**src/rtl/flash_ctrl_fsm.sv**
```systemverilog
// rtl/flash_ctrl_fsm.sv - single-word read/program sequencer for a 16-bit NOR-style flash
module flash_ctrl_fsm #(
  parameter int ADDR_W     = 22,
  parameter int RD_WAIT    = 4,
  parameter int WR_TIMEOUT = 1000
) (
  input  logic              clk,
  input  logic              rst_n,
  input  logic              rd_req,
  input  logic              wr_req,
  input  logic              clear,
  input  logic [ADDR_W-1:0] addr,
  input  logic [15:0]       wr_data,
  output logic              busy,
  output logic              done,
  output logic              wr_err,
  output logic [15:0]       rd_data,
  output logic [11:0]       state,
  output logic [ADDR_W-1:0] mem_addr,
  output logic [15:0]       mem_dq_out,
  output logic              mem_dq_oe,
  input  logic [15:0]       mem_dq_in,
  output logic              mem_ce_n,
  output logic              mem_oe_n,
  output logic              mem_we_n,
  input  logic              mem_ry_by
);

  localparam int CNT_MAX = (RD_WAIT > WR_TIMEOUT) ? RD_WAIT : WR_TIMEOUT;
  localparam int CNT_W   = $clog2(CNT_MAX + 1);
  localparam logic [CNT_W-1:0] RD_LOAD = CNT_W'(RD_WAIT - 1);
  localparam logic [CNT_W-1:0] WR_LOAD = CNT_W'(WR_TIMEOUT - 1);

  typedef enum logic [11:0] {
    S_IDLE       = 12'h001,
    S_READ_ST0   = 12'h002,
    S_READ_ST1   = 12'h004,
    S_READ_ST2   = 12'h008,
    S_READ_WAIT  = 12'h010,
    S_READ_DONE  = 12'h020,
    S_WRITE_ST0  = 12'h040,
    S_WRITE_ST1  = 12'h080,
    S_WRITE_ST2  = 12'h100,
    S_WRITE_ST3  = 12'h200,
    S_WRITE_ST4  = 12'h400,
    S_WRITE_WAIT = 12'h800
  } state_t;

  state_t            state_q, state_d;
  logic              phase_q, phase_d;
  logic [CNT_W-1:0]  cnt_q, cnt_d;
  logic [ADDR_W-1:0] addr_q;
  logic [15:0]       data_q;
  logic              accept, rd_capture, done_d, err_set;
  logic              ce_n_d, oe_n_d, we_n_d, dq_oe_d;
  logic [ADDR_W-1:0] mem_addr_d;
  logic [15:0]       mem_dq_d;

  assign state = state_q;
  assign busy  = !(state_q == S_IDLE || state_q == S_READ_DONE);

  // Next-state, counter and phase logic; the wait counter only decrements when nonzero.
  always_comb begin
    state_d    = state_q;
    phase_d    = phase_q;
    cnt_d      = cnt_q;
    accept     = 1'b0;
    rd_capture = 1'b0;
    done_d     = 1'b0;
    err_set    = 1'b0;
    case (state_q)
      S_IDLE, S_READ_DONE: begin
        if (rd_req) begin
          state_d = S_READ_ST0;
          accept  = 1'b1;
        end else if (wr_req) begin
          state_d = S_WRITE_ST0;
          phase_d = 1'b0;
          accept  = 1'b1;
        end else if (state_q == S_READ_DONE && clear) begin
          state_d = S_IDLE;
        end
      end
      S_READ_ST0: state_d = S_READ_ST1;
      S_READ_ST1: state_d = S_READ_ST2;
      S_READ_ST2: begin
        cnt_d   = RD_LOAD;
        state_d = S_READ_WAIT;
      end
      S_READ_WAIT: begin
        if (cnt_q == '0) begin
          state_d    = S_READ_DONE;
          rd_capture = 1'b1;
          done_d     = 1'b1;
        end else begin
          cnt_d = cnt_q - 1'b1;
        end
      end
      S_WRITE_ST0, S_WRITE_ST1, S_WRITE_ST2, S_WRITE_ST3: begin
        if (!phase_q) begin
          phase_d = 1'b1;
        end else begin
          phase_d = 1'b0;
          case (state_q)
            S_WRITE_ST0: state_d = S_WRITE_ST1;
            S_WRITE_ST1: state_d = S_WRITE_ST2;
            S_WRITE_ST2: state_d = S_WRITE_ST3;
            default:     state_d = S_WRITE_ST4;
          endcase
        end
      end
      S_WRITE_ST4: begin
        cnt_d   = WR_LOAD;
        state_d = S_WRITE_WAIT;
      end
      S_WRITE_WAIT: begin
        // The counter still holding its load value marks the first cycle, where ry_by is ignored.
        if (cnt_q != WR_LOAD && mem_ry_by) begin
          state_d = S_IDLE;
          done_d  = 1'b1;
        end else if (cnt_q == '0) begin
          state_d = S_IDLE;
          done_d  = 1'b1;
          err_set = 1'b1;
        end else begin
          cnt_d = cnt_q - 1'b1;
        end
      end
      default: state_d = S_IDLE;
    endcase
  end

  // Memory pin values set up by the current state; they are registered so strobes never glitch.
  always_comb begin
    ce_n_d     = 1'b1;
    oe_n_d     = 1'b1;
    we_n_d     = 1'b1;
    dq_oe_d    = 1'b0;
    mem_addr_d = mem_addr;
    mem_dq_d   = mem_dq_out;
    case (state_q)
      S_READ_ST0: begin
        ce_n_d     = 1'b0;
        mem_addr_d = addr_q;
      end
      S_READ_ST1, S_READ_ST2: begin
        ce_n_d = 1'b0;
        oe_n_d = 1'b0;
      end
      S_READ_WAIT: begin
        ce_n_d = (cnt_q == '0);
        oe_n_d = (cnt_q == '0);
      end
      S_WRITE_ST0, S_WRITE_ST1, S_WRITE_ST2, S_WRITE_ST3: begin
        ce_n_d  = 1'b0;
        we_n_d  = phase_q;
        dq_oe_d = 1'b1;
        if (!phase_q) begin
          case (state_q)
            S_WRITE_ST0: begin mem_addr_d = ADDR_W'(12'h555); mem_dq_d = 16'h00AA; end
            S_WRITE_ST1: begin mem_addr_d = ADDR_W'(12'h2AA); mem_dq_d = 16'h0055; end
            S_WRITE_ST2: begin mem_addr_d = ADDR_W'(12'h555); mem_dq_d = 16'h00A0; end
            default:     begin mem_addr_d = addr_q;           mem_dq_d = data_q;    end
          endcase
        end
      end
      default: ;
    endcase
  end

  // Control state, latched request, status flags and registered memory pins.
  always_ff @(posedge clk or negedge rst_n) begin
    if (!rst_n) begin
      state_q    <= S_IDLE;
      phase_q    <= 1'b0;
      cnt_q      <= '0;
      addr_q     <= '0;
      data_q     <= '0;
      rd_data    <= '0;
      done       <= 1'b0;
      wr_err     <= 1'b0;
      mem_addr   <= '0;
      mem_dq_out <= '0;
      mem_dq_oe  <= 1'b0;
      mem_ce_n   <= 1'b1;
      mem_oe_n   <= 1'b1;
      mem_we_n   <= 1'b1;
    end else begin
      state_q    <= state_d;
      phase_q    <= phase_d;
      cnt_q      <= cnt_d;
      done       <= done_d;
      if (accept) begin
        addr_q <= addr;
        data_q <= wr_data;
        wr_err <= 1'b0;
      end else if (err_set) begin
        wr_err <= 1'b1;
      end
      if (rd_capture) rd_data <= mem_dq_in;
      mem_addr   <= mem_addr_d;
      mem_dq_out <= mem_dq_d;
      mem_dq_oe  <= dq_oe_d;
      mem_ce_n   <= ce_n_d;
      mem_oe_n   <= oe_n_d;
      mem_we_n   <= we_n_d;
    end
  end

endmodule

```
**config.mk**
```make
export PLATFORM = asap7
export DESIGN_NAME = flash_ctrl_fsm
export DESIGN_NICKNAME = d
export VERILOG_FILES = /design/src/rtl/flash_ctrl_fsm.sv
export SDC_FILE = /design/constraint.sdc
export NUM_CORES = 1
export LEC_CHECK = 0
export ABC_AREA = 1
export CAP_MARGIN = 20
export CORE_MARGIN = 1.5
export CORE_UTILIZATION = 40
export CORNER = TC
export DETAILED_ROUTE_END_ITERATION = 10
export DONT_BUFFER_PORTS = 1
export GPL_ROUTABILITY_DRIVEN = 1
export RECOVER_POWER = 25
export SYNTH_ARGS = -nofsm -noshare
export SYNTH_HDL_FRONTEND = slang
export SYNTH_SLANG_ARGS = --single-unit
```
**constraint.sdc**
```tcl
# times in ps, capacitances in fF
create_clock -name clk -period 380 [get_ports clk]
set_clock_uncertainty 15 [all_clocks]
set_input_delay 38 -clock clk [delete_from_list [all_inputs] [get_ports clk]]
set_output_delay 38 -clock clk [all_outputs]
set_load 2 [all_outputs]
```
==> results of run 1 <==
## power by group
group | internal, mW | switching (mW)
logic | 0.456 | 0.577
registers | 0.535 | 0.0938
clock network | 0.250 | 0.164
## stage by stage
step | utilization | power, mW
global placement | 0.450 | 1.47
floorplan | - | 1.38
finish | 0.543 | 2.08
detailed placement | 0.450 | 1.49
global route | 0.543 | 2.16
CTS | 0.535 | 2.06
## flip-flops by register name, summed over array words and instances, names as in the netlist
register,cells
addr_q,22
cnt_q,10
data_q,16
done,1
mem_addr,22
mem_ce_n,1
mem_dq_oe,1
mem_dq_out,16
mem_oe_n,1
mem_we_n,1
phase_q,1
rd_data,16
state,12
wr_err,1
## worst paths after layout
path / start / to / cells after the start
worst min-delay path: clear / state[0] / 6
worst min register to register: mem_addr[4] / mem_addr[4] / 1
worst max-delay path: state[10] / mem_dq_out[1] / 11
min in group asynchronous: rst_n / mem_oe_n / 5
max in group asynchronous: rst_n / addr_q[21] / 5
worst max register to register: state[10] / mem_dq_out[1] / 11
## synth_stat cells
cell type | n | share of area
BUFx4f | 2 | 0.0025
OR4x1 | 1 | 0.0011
NAND3x2 | 3 | 0.0095
NAND2x2 | 9 | 0.014
BUFx2 | 18 | 0.014
AOI21x1 | 12 | 0.015
AND2x2 | 5 | 0.0048
NOR2x1 | 73 | 0.069
NAND2x1 | 57 | 0.054
INVx2 | 6 | 0.0038
BUFx3 | 5 | 0.0048
OA21x2 | 4 | 0.0044
TIEHIx1 | 1 | 0.00048
XOR2x2 | 6 | 0.010
NOR3x1 | 3 | 0.0052
BUFx6f | 2 | 0.0032
AO21x1 | 84 | 0.080
INVx1 | 114 | 0.054
INVx3 | 2 | 0.0016
NAND3x1 | 14 | 0.024
OAI21x1 | 50 | 0.063
NOR2x2 | 7 | 0.011
AND3x1 | 38 | 0.036
DFFASRHQNx1 | 121 | 0.50
OR3x1 | 14 | 0.013
## routing by layer
metal	routed length, um	vias up
M2	764	3799
M3	1040	400
M6	0	0
M7	0	-
M5	94	0
M4	200	85
M1	-	2613
## cell type report
type                            count  area [um2]
Clock inverter                      8       0.685
Multi-Input combinational cell    380        38.6
Fill cell                        1145         103
Inverter                          122        5.48
Sequential cell                   121        45.9
Timing Repair Buffer              238        18.2
Clock buffer                       23        4.46
Tie cell                          121        5.29
Tap cell                          110        3.21
## critical path: stages, from the launching register on
cell	delay, ps
DFFASRHQNx1	74
NAND2x2	28
NOR2x2	27
BUFx6f	28
NAND3x2	18
BUFx3	25
NAND2x2	21
NOR2x2	21
AOI21x1	19
BUFx6f	31
NOR2x1	14
AO21x1	17
## logic make-up (layout without fill, tap and decap cells)
family	Yosys count	count (layout)	synth area share
AND/OR/NAND/NOR	224	224	0.243
XOR/XNOR	6	6	0.0105
buffers and inverters	149	391	0.0843
flip-flops	121	121	0.498
other	1	121	0.000475
AO/OA/AOI/OAI	150	150	0.163
## cells in the final DEF (no fill, tap or decap), types with 12 or more instances in the layout
master / instances
TIEHIx1: 121
AOI21x1: 12
NOR2x1: 73
AND3x1: 38
BUFx3: 36
NAND3x1: 13
INVx1: 114
AO21x1: 84
BUFx2: 197
DFFASRHQNx1: 121
OAI21x1: 50
BUFx10: 21
NAND2x1: 55
OR3x1: 14
## timing repair
action                                  4_1_cts  5_1_grt
hold buffers                                185       12
pin swaps                                     2        4
setup buffers                                 2        7
endpoints found under the setup margin        1       55
endpoints found under the hold margin       185       12
==> results.py, run 1 <==
metrics = {
    "finish": {
        "syn_to_final_growth_pct": 32.4,
        "final_cells": 1123,
        "nets": 1061,
        "antennaDiodeCount": 0,
        "drive_gt1_frac": 0.310,
        "final_area_um2": 122,
    },
    "setup_path": {
        "end_kind": "flip-flop",
        "startpoint_type": "flip-flop",
        "required_ps": 428,
        "worstSetupPathType": "reg2reg",
        "cp_max_fo": 16,
        "rrSetupSlack_ps": 14,
        "arrival_ps": 414,
    },
    "status": {
        "violations": "max-capacitance violations, max-slew violations",
        "status": "complete, but fails checks",
    },
    "placed_design": {
        "dp_hpwl_mm": 1.46,
        "portBuffers": 0,
        "postPlaceCellArea_um2": 101,
        "placed_cells": 886,
        "dp_slack_ps": 5.95,
        "gp_congestion": 0.542,
    },
    "detailed_routing": {
        "antenna_left": 0,
        "vias_per_cell": 6.14,
        "wl_mm": 2.10,
        "dr.pass1.iters": 3,
        "drc": 0,
        "drt_first_iter_violations": 154,
        "detail_route.wl_per_cell_um": 1.87,
        "num_vias": 6897,
    },
    "yosys": {
        "ys_warn_count": 1,
        "syn_area_um2": 92.0,
        "avgSynthCellArea_um2": 0.141,
        "ys_ff_latch": 121,
        "synth_cell_type_count": 25,
        "ys_seq_area_frac": 0.498,
        "syn-instance-count": 651,
    },
    "cts": {
        "cts_made_buffers": 17,
        "htreeDepth": 4,
        "clk_latency_ps": 84,
        "root_buffer": "BUFx4",
        "cts_buffer_depth": 2,
        "cts.sinks": 121,
        "clkTransAtPathRegs_ps": 15,
        "cts_tree": "done",
    },
    "grt": {
        "grt_pass1_wl_mm": 3.32,
        "grt_max_degree": 118,
        "grt_use_m3": 0.162,
        "grt_usage": 0.0781,
        "busiest_layer": "M2",
        "m2_usage": 0.167,
        "gr-total-overflow": 0,
        "m4_usage": 0.0297,
        "grt_pass1_vias": 6707,
    },
    "timing": {
        "hold_ws_ps": 4.43,
        "period_share": 0.964,
        "setup-tns-final_ps": 0,
        "min_period_ps": 366,
        "fmax_mhz": 2730,
        "finalHoldViolCount": 0,
        "slew_violations": 118,
        "setup_viol": 0,
        "setup_ws_ps": 13.8,
        "worstMarginPinSlew_ps": 539,
        "max_slew_margin": -0.685,
    },
    "pwr": {
        "cellPowerDensity_nw_per_um2": 17000,
        "power_leakage_nw": 90.6,
        "peakVddDrop_uv": 4850,
    },
    "floorplan": {
        "die_area_um2": 330,
        "start_util": 0.410,
        "io_pins": 133,
        "die_w_um": 18.2,
        "rows": 55,
        "coreArea_um2": 225,
        "dieHeight_um": 18.2,
    },
    "hold_path": {
        "hold_class": "in2reg",
    },
    "flow_run": {
        "maxCapViolations": 1,
    },
}
(Power assumes the default switching activity.)
==> run 2: changes to the inputs <==
RECOVER_POWER = 100   (was 25)
==> results.py, run 2 (synthesis gave the netlist of run 1 again) <==
metrics = {
    "placed_design": {
        "dp_hpwl_mm": 1.46,
        "gp_congestion": 0.542,
        "portBuffers": 0,
    },
    "status": {
        "status": "complete, but fails checks",
        "violations": "max-capacitance violations, max-slew violations",
    },
    "cts": {
        "clk_latency_ps": 84,
        "cts.sinks": 121,
        "cts_buffer_depth": 2,
        "clkTransAtPathRegs_ps": 15,
        "htreeDepth": 4,
        "root_buffer": "BUFx4",
        "cts_tree": "done",
        "cts_made_buffers": 17,
    },
    "grt": {
        "grt_pass1_vias": 6707,
        "grt_use_m3": 0.162,
        "m2_usage": 0.167,
        "m4_usage": 0.0297,
        "gr-total-overflow": 0,
        "grt_max_degree": 118,
        "grt_usage": 0.0781,
        "busiest_layer": "M2",
        "grt_pass1_wl_mm": 3.32,
    },
    "setup_path": {
        "timing.rr.start": "state[10]",
        "required_ps": 427,
        "rrSetupSlack_ps": 15,
        "startpoint_type": "flip-flop",
        "arrival_ps": 413,
        "worst-r2r-cell-count": 10,
        "worstSetupPathType": "reg2reg",
        "cp_max_fo": 9,
        "rr_endpoint": "mem_dq_out[12]",
        "end_kind": "flip-flop",
    },
    "timing": {
        "fmax_mhz": 2740,
        "setup_viol": 0,
        "max_slew_margin": -0.685,
        "finalHoldViolCount": 0,
        "slew_violations": 118,
        "setup-tns-final_ps": 0,
        "worstMarginPinSlew_ps": 539,
        "period_share": 0.961,
        "min_period_ps": 365,
        "rsz0062_at_grt": "false",
    },
    "finish": {
        "largestRegisters": "addr_q x22, mem_addr x22",
        "final_cell_mix": "BUFx2, DFFASRHQNx1, TIEHIx1, INVx1, AO21x1",
        "fin_util": 0.541,
        "syn_to_final_growth_pct": 32.1,
        "drive_gt1_frac": 0.309,
        "nets": 1061,
        "final_common_cell": "BUFx2",
        "antennaDiodeCount": 0,
    },
    "detailed_routing": {
        "antenna_left": 0,
        "vias_per_cell": 6.14,
        "num_vias": 6899,
        "dr.pass1.iters": 3,
        "wl_mm": 2.10,
        "drt_first_iter_violations": 164,
        "drc": 0,
        "detail_route.wl_per_cell_um": 1.87,
    },
    "floorplan": {
        "coreArea_um2": 225,
        "rows": 55,
        "start_util": 0.410,
        "dieHeight_um": 18.2,
        "io_pins": 133,
        "die_area_um2": 330,
        "die_w_um": 18.2,
    },
    "pwr": {
        "power_leakage_nw": 89.6,
        "swShare": 0.403,
        "combPwrFrac": 0.495,
        "power.sequential.fraction": 0.304,
        "peakVddDrop_uv": 4830,
        "p_switching_mw": 0.834,
        "pwr-share-clk": 0.201,
        "internal_power_mw": 1.23,
        "cellPowerDensity_nw_per_um2": 17000,
        "power_mw": 2.07,
    },
    "hold_path": {
        "hold_depth": 6,
        "hold_class": "in2reg",
        "min_from": "clear",
        "min_to": "state[0]",
    },
    "flow_run": {
        "maxCapViolations": 1,
    },
}
## run 2: through the flow
step | std cells | hold slack [ps] | setup slack [ps] | area, um2
detailed placement | 886 | 7.39 | 5.95 | 101
global placement | 886 | 7.34 | 15.0 | 101
global route | 1123 | 2.46 | 0.0429 | 122
CTS | 1104 | -13.0 | 0.664 | 120
floorplan | 771 | -3.67 | 23.3 | 97.3
finish | 1123 | 4.48 | 14.7 | 122
## run 2: routing by layer
metal,vias up,routed length (um)
M2,3803,764
M3,398,1040
M4,85,200
M6,0,0
M5,0,94
M7,-,0
M1,2613,-
## run 2: how the worst max path moves through the flow
| stage | start | end | slack, ps | depth (start not counted) |
|---|---|---|---|---|
| floorplan | state[6] | cnt_q[5] | 23 | 12 |
| global placement | state[9] | rd_data[14] | 15 | 10 |
| detailed placement | state[9] | rd_data[1] | 6 | 10 |
| CTS | state[5] | busy | 0.7 | 6 |
| global route | state[7] | state[9] | 0.04 | 12 |
| finish | state[10] | mem_dq_out[12] | 15 | 10 |
## run 2: worst max-delay path: stages (launching register included)
cell and delay (ps):
DFFASRHQNx1 74, NAND2x2 28, NOR2x2 27, BUFx6f 28, NAND3x2 18, BUFx3 25
NAND2x2 21, NOR2x2 21, AOI21x1 19, BUFx2 41, OAI21x1 19
## run 2: cell type report
| type | instances | area (um2) |
|---|---|---|
| fillers | 1150 | 103 |
| flip-flops and latches | 121 | 45.9 |
| multi-input cells | 380 | 38.6 |
| repair buffers | 238 | 18.0 |
| inverters | 122 | 5.47 |
| tie cells | 121 | 5.29 |
| clock buffers | 23 | 4.46 |
| well taps | 110 | 3.21 |
| clock inverters | 8 | 0.685 |
## run 2: what timing repair did
| action | in CTS | in global routing |
|---|---|---|
| hold buffers | 185 | 12 |
| gates cloned | 0 | 0 |
| pin swaps | 2 | 4 |
| endpoints found under the hold margin | 185 | 12 |
| endpoints found under the setup margin | 1 | 55 |
| setup buffers | 2 | 7 |
## run 2: power groups by stage
stage	clock [mW]	sequential (mW)	combinational, mW
floorplan	0	0.625	0.751
global placement	0	0.633	0.842
detailed placement	0	0.635	0.851
CTS	0.419	0.630	1.01
global route	0.432	0.638	1.08
finish	0.415	0.629	1.02
==> run 3: changes to the inputs <==
CORE_MARGIN = default   (was 1.5)
SETUP_SLACK_MARGIN = 15.0   (was default)
==> results.py, run 3 (synthesis gave the netlist of run 1 again) <==
metrics = {
    "setup_path": {
        "required_ps": 429,
        "rr_endpoint": "data_q[12]",
        "worstSetupPathType": "reg2reg",
        "end_kind": "flip-flop",
        "cp_max_fo": 40,
        "worst-r2r-cell-count": 10,
        "startpoint_type": "flip-flop",
        "arrival_ps": 422,
        "timing.rr.start": "state[10]",
        "rrSetupSlack_ps": 7,
    },
    "pwr": {
        "power_leakage_nw": 98.7,
        "pwr-share-clk": 0.185,
        "power.sequential.fraction": 0.284,
        "swShare": 0.403,
        "p_switching_mw": 0.891,
        "combPwrFrac": 0.530,
        "peakVddDrop_uv": 6280,
        "internal_power_mw": 1.32,
        "cellPowerDensity_nw_per_um2": 17500,
    },
    "finish": {
        "largestRegisters": "addr_q x22, mem_addr x22",
        "final_cell_mix": "BUFx2, DFFASRHQNx1, TIEHIx1, INVx1, AO21x1",
        "nets": 1088,
        "final_common_cell": "BUFx2",
        "final-seq-area_um2": 45.9,
        "multi_input_area_um2": 39.8,
        "nFillCells": 1187,
        "drive_gt1_frac": 0.347,
        "final_cells": 1151,
        "antennaDiodeCount": 0,
        "syn_to_final_growth_pct": 37.4,
        "fin_util": 0.563,
    },
    "cts": {
        "cts_made_buffers": 17,
        "cts_buffer_depth": 2,
        "htreeDepth": 4,
        "clkTransAtPathRegs_ps": 14,
        "cts_tree": "done",
        "root_buffer": "BUFx4",
        "clk_latency_ps": 83,
        "cts.sinks": 121,
    },
    "grt": {
        "grt_max_degree": 118,
        "grt_pass1_vias": 6694,
        "grt_use_m3": 0.176,
        "m2_usage": 0.182,
        "grt_pass1_wl_mm": 3.25,
        "busiest_layer": "M2",
        "gr-total-overflow": 0,
        "grt_usage": 0.0848,
        "m4_usage": 0.0294,
    },
    "detailed_routing": {
        "wl_mm": 2.13,
        "drt_first_iter_violations": 109,
        "num_vias": 7089,
        "antenna_left": 0,
        "dr.pass1.iters": 3,
        "vias_per_cell": 6.16,
        "drc": 0,
        "detail_route.wl_per_cell_um": 1.85,
    },
    "floorplan": {
        "die_w_um": 17.2,
        "coreArea_um2": 225,
        "io_pins": 133,
        "die_area_um2": 295,
        "rows": 55,
        "dieHeight_um": 17.2,
        "start_util": 0.410,
    },
    "timing": {
        "hold_ws_ps": 6.41,
        "setup_viol": 0,
        "slew_violations": 118,
        "rsz0062_at_grt": "true",
        "finalHoldViolCount": 0,
        "max_slew_margin": -0.803,
        "period_share": 0.982,
        "worstMarginPinSlew_ps": 577,
        "fmax_mhz": 2680,
        "min_period_ps": 373,
        "setup_ws_ps": 6.80,
    },
    "hold_path": {
        "min_from": "mem_dq_in[14]",
        "min_to": "rd_data[14]",
        "hold_class": "in2reg",
        "hold_depth": 5,
    },
    "flow_run": {
        "maxCapViolations": 1,
    },
    "placed_design": {
        "dp_slack_ps": -5.09,
        "portBuffers": 0,
        "placed_cells": 882,
        "dp_hpwl_mm": 1.35,
        "gp_congestion": 0.542,
    },
    "status": {
        "status": "complete, but fails checks",
        "violations": "max-capacitance violations, max-slew violations",
    },
}
run 3: cell types whose count changed in the layout (fill, tap and decap cells not counted), moves of 3 or more:
cell / delta
BUFx3: +8
NAND2x1: -18
NAND2x2: +18
BUFx4f: +3
BUFx8: +3
BUFx6f: +10
run 3: routing by layer:
metal  vias to the layer above  share of wire  wire length [um]
M7                           -              0                 0
M6                           0              0                 0
M4                         108          0.097               207
M5                           0          0.041                88
M3                         456           0.50              1070
M2                        3856           0.36               759
M1                        2669              -                 -
run 3: timing repair:
action,4_1_cts,5_1_grt
hold buffers,187,11
pin swaps,6,14
setup buffers,17,14
setup endpoints to repair,19,54
endpoints found under the hold margin,183,11
gates cloned,1,7
run 3: final cells by class:
class                           count  share of cell area
Sequential cell                   121               0.363
Multi-Input combinational cell    381               0.315
Timing Repair Buffer              264               0.171
Inverter                          122              0.0435
Tie cell                          121              0.0419
Clock buffer                       24              0.0352
Tap cell                          110              0.0254
Clock inverter                      8             0.00565
run 3: worst max path at each step:
| stage | startpoint | to | cells after the start |
|---|---|---|---|
| floorplan | state[6] | cnt_q[5] | 12 |
| global placement | state[9] | cnt_q[0] | 11 |
| detailed placement | state[11] | cnt_q[6] | 11 |
| CTS | state[10] | busy | 7 |
| global route | state[10] | data_q[14] | 10 |
| finish | state[10] | data_q[12] | 10 |
run 3: stage by stage:
| step | TNS, ps | power, mW | cell area [um2] |
|---|---|---|---|
| after floorplan | 0 | 1.38 | 97.3 |
| after global placement | 0 | 1.47 | 101 |
| after detailed placement | -31.0 | 1.48 | 101 |
| after CTS | 0 | 2.09 | 122 |
| after global routing | 0 | 2.29 | 126 |
| final | 0 | 2.21 | 126 |
run 3: critical path: stages (launching register included):
cell and delay [ps]:
DFFASRHQNx1 63, NAND2x1 32, NOR2x2 30, NAND3x1 29, OAI21x1 18, BUFx2 26
AND2x2 24, BUFx6f 26, NOR2x1 23, AO21x1 20, BUFx2 18
run 3: power groups by stage:
stage	clock network, mW	registers, mW	logic (mW)
after floorplan	0	0.625	0.751
after global placement	0	0.634	0.836
after detailed placement	0	0.636	0.845
after CTS	0.415	0.629	1.05
after global routing	0.427	0.638	1.23
final	0.410	0.630	1.17
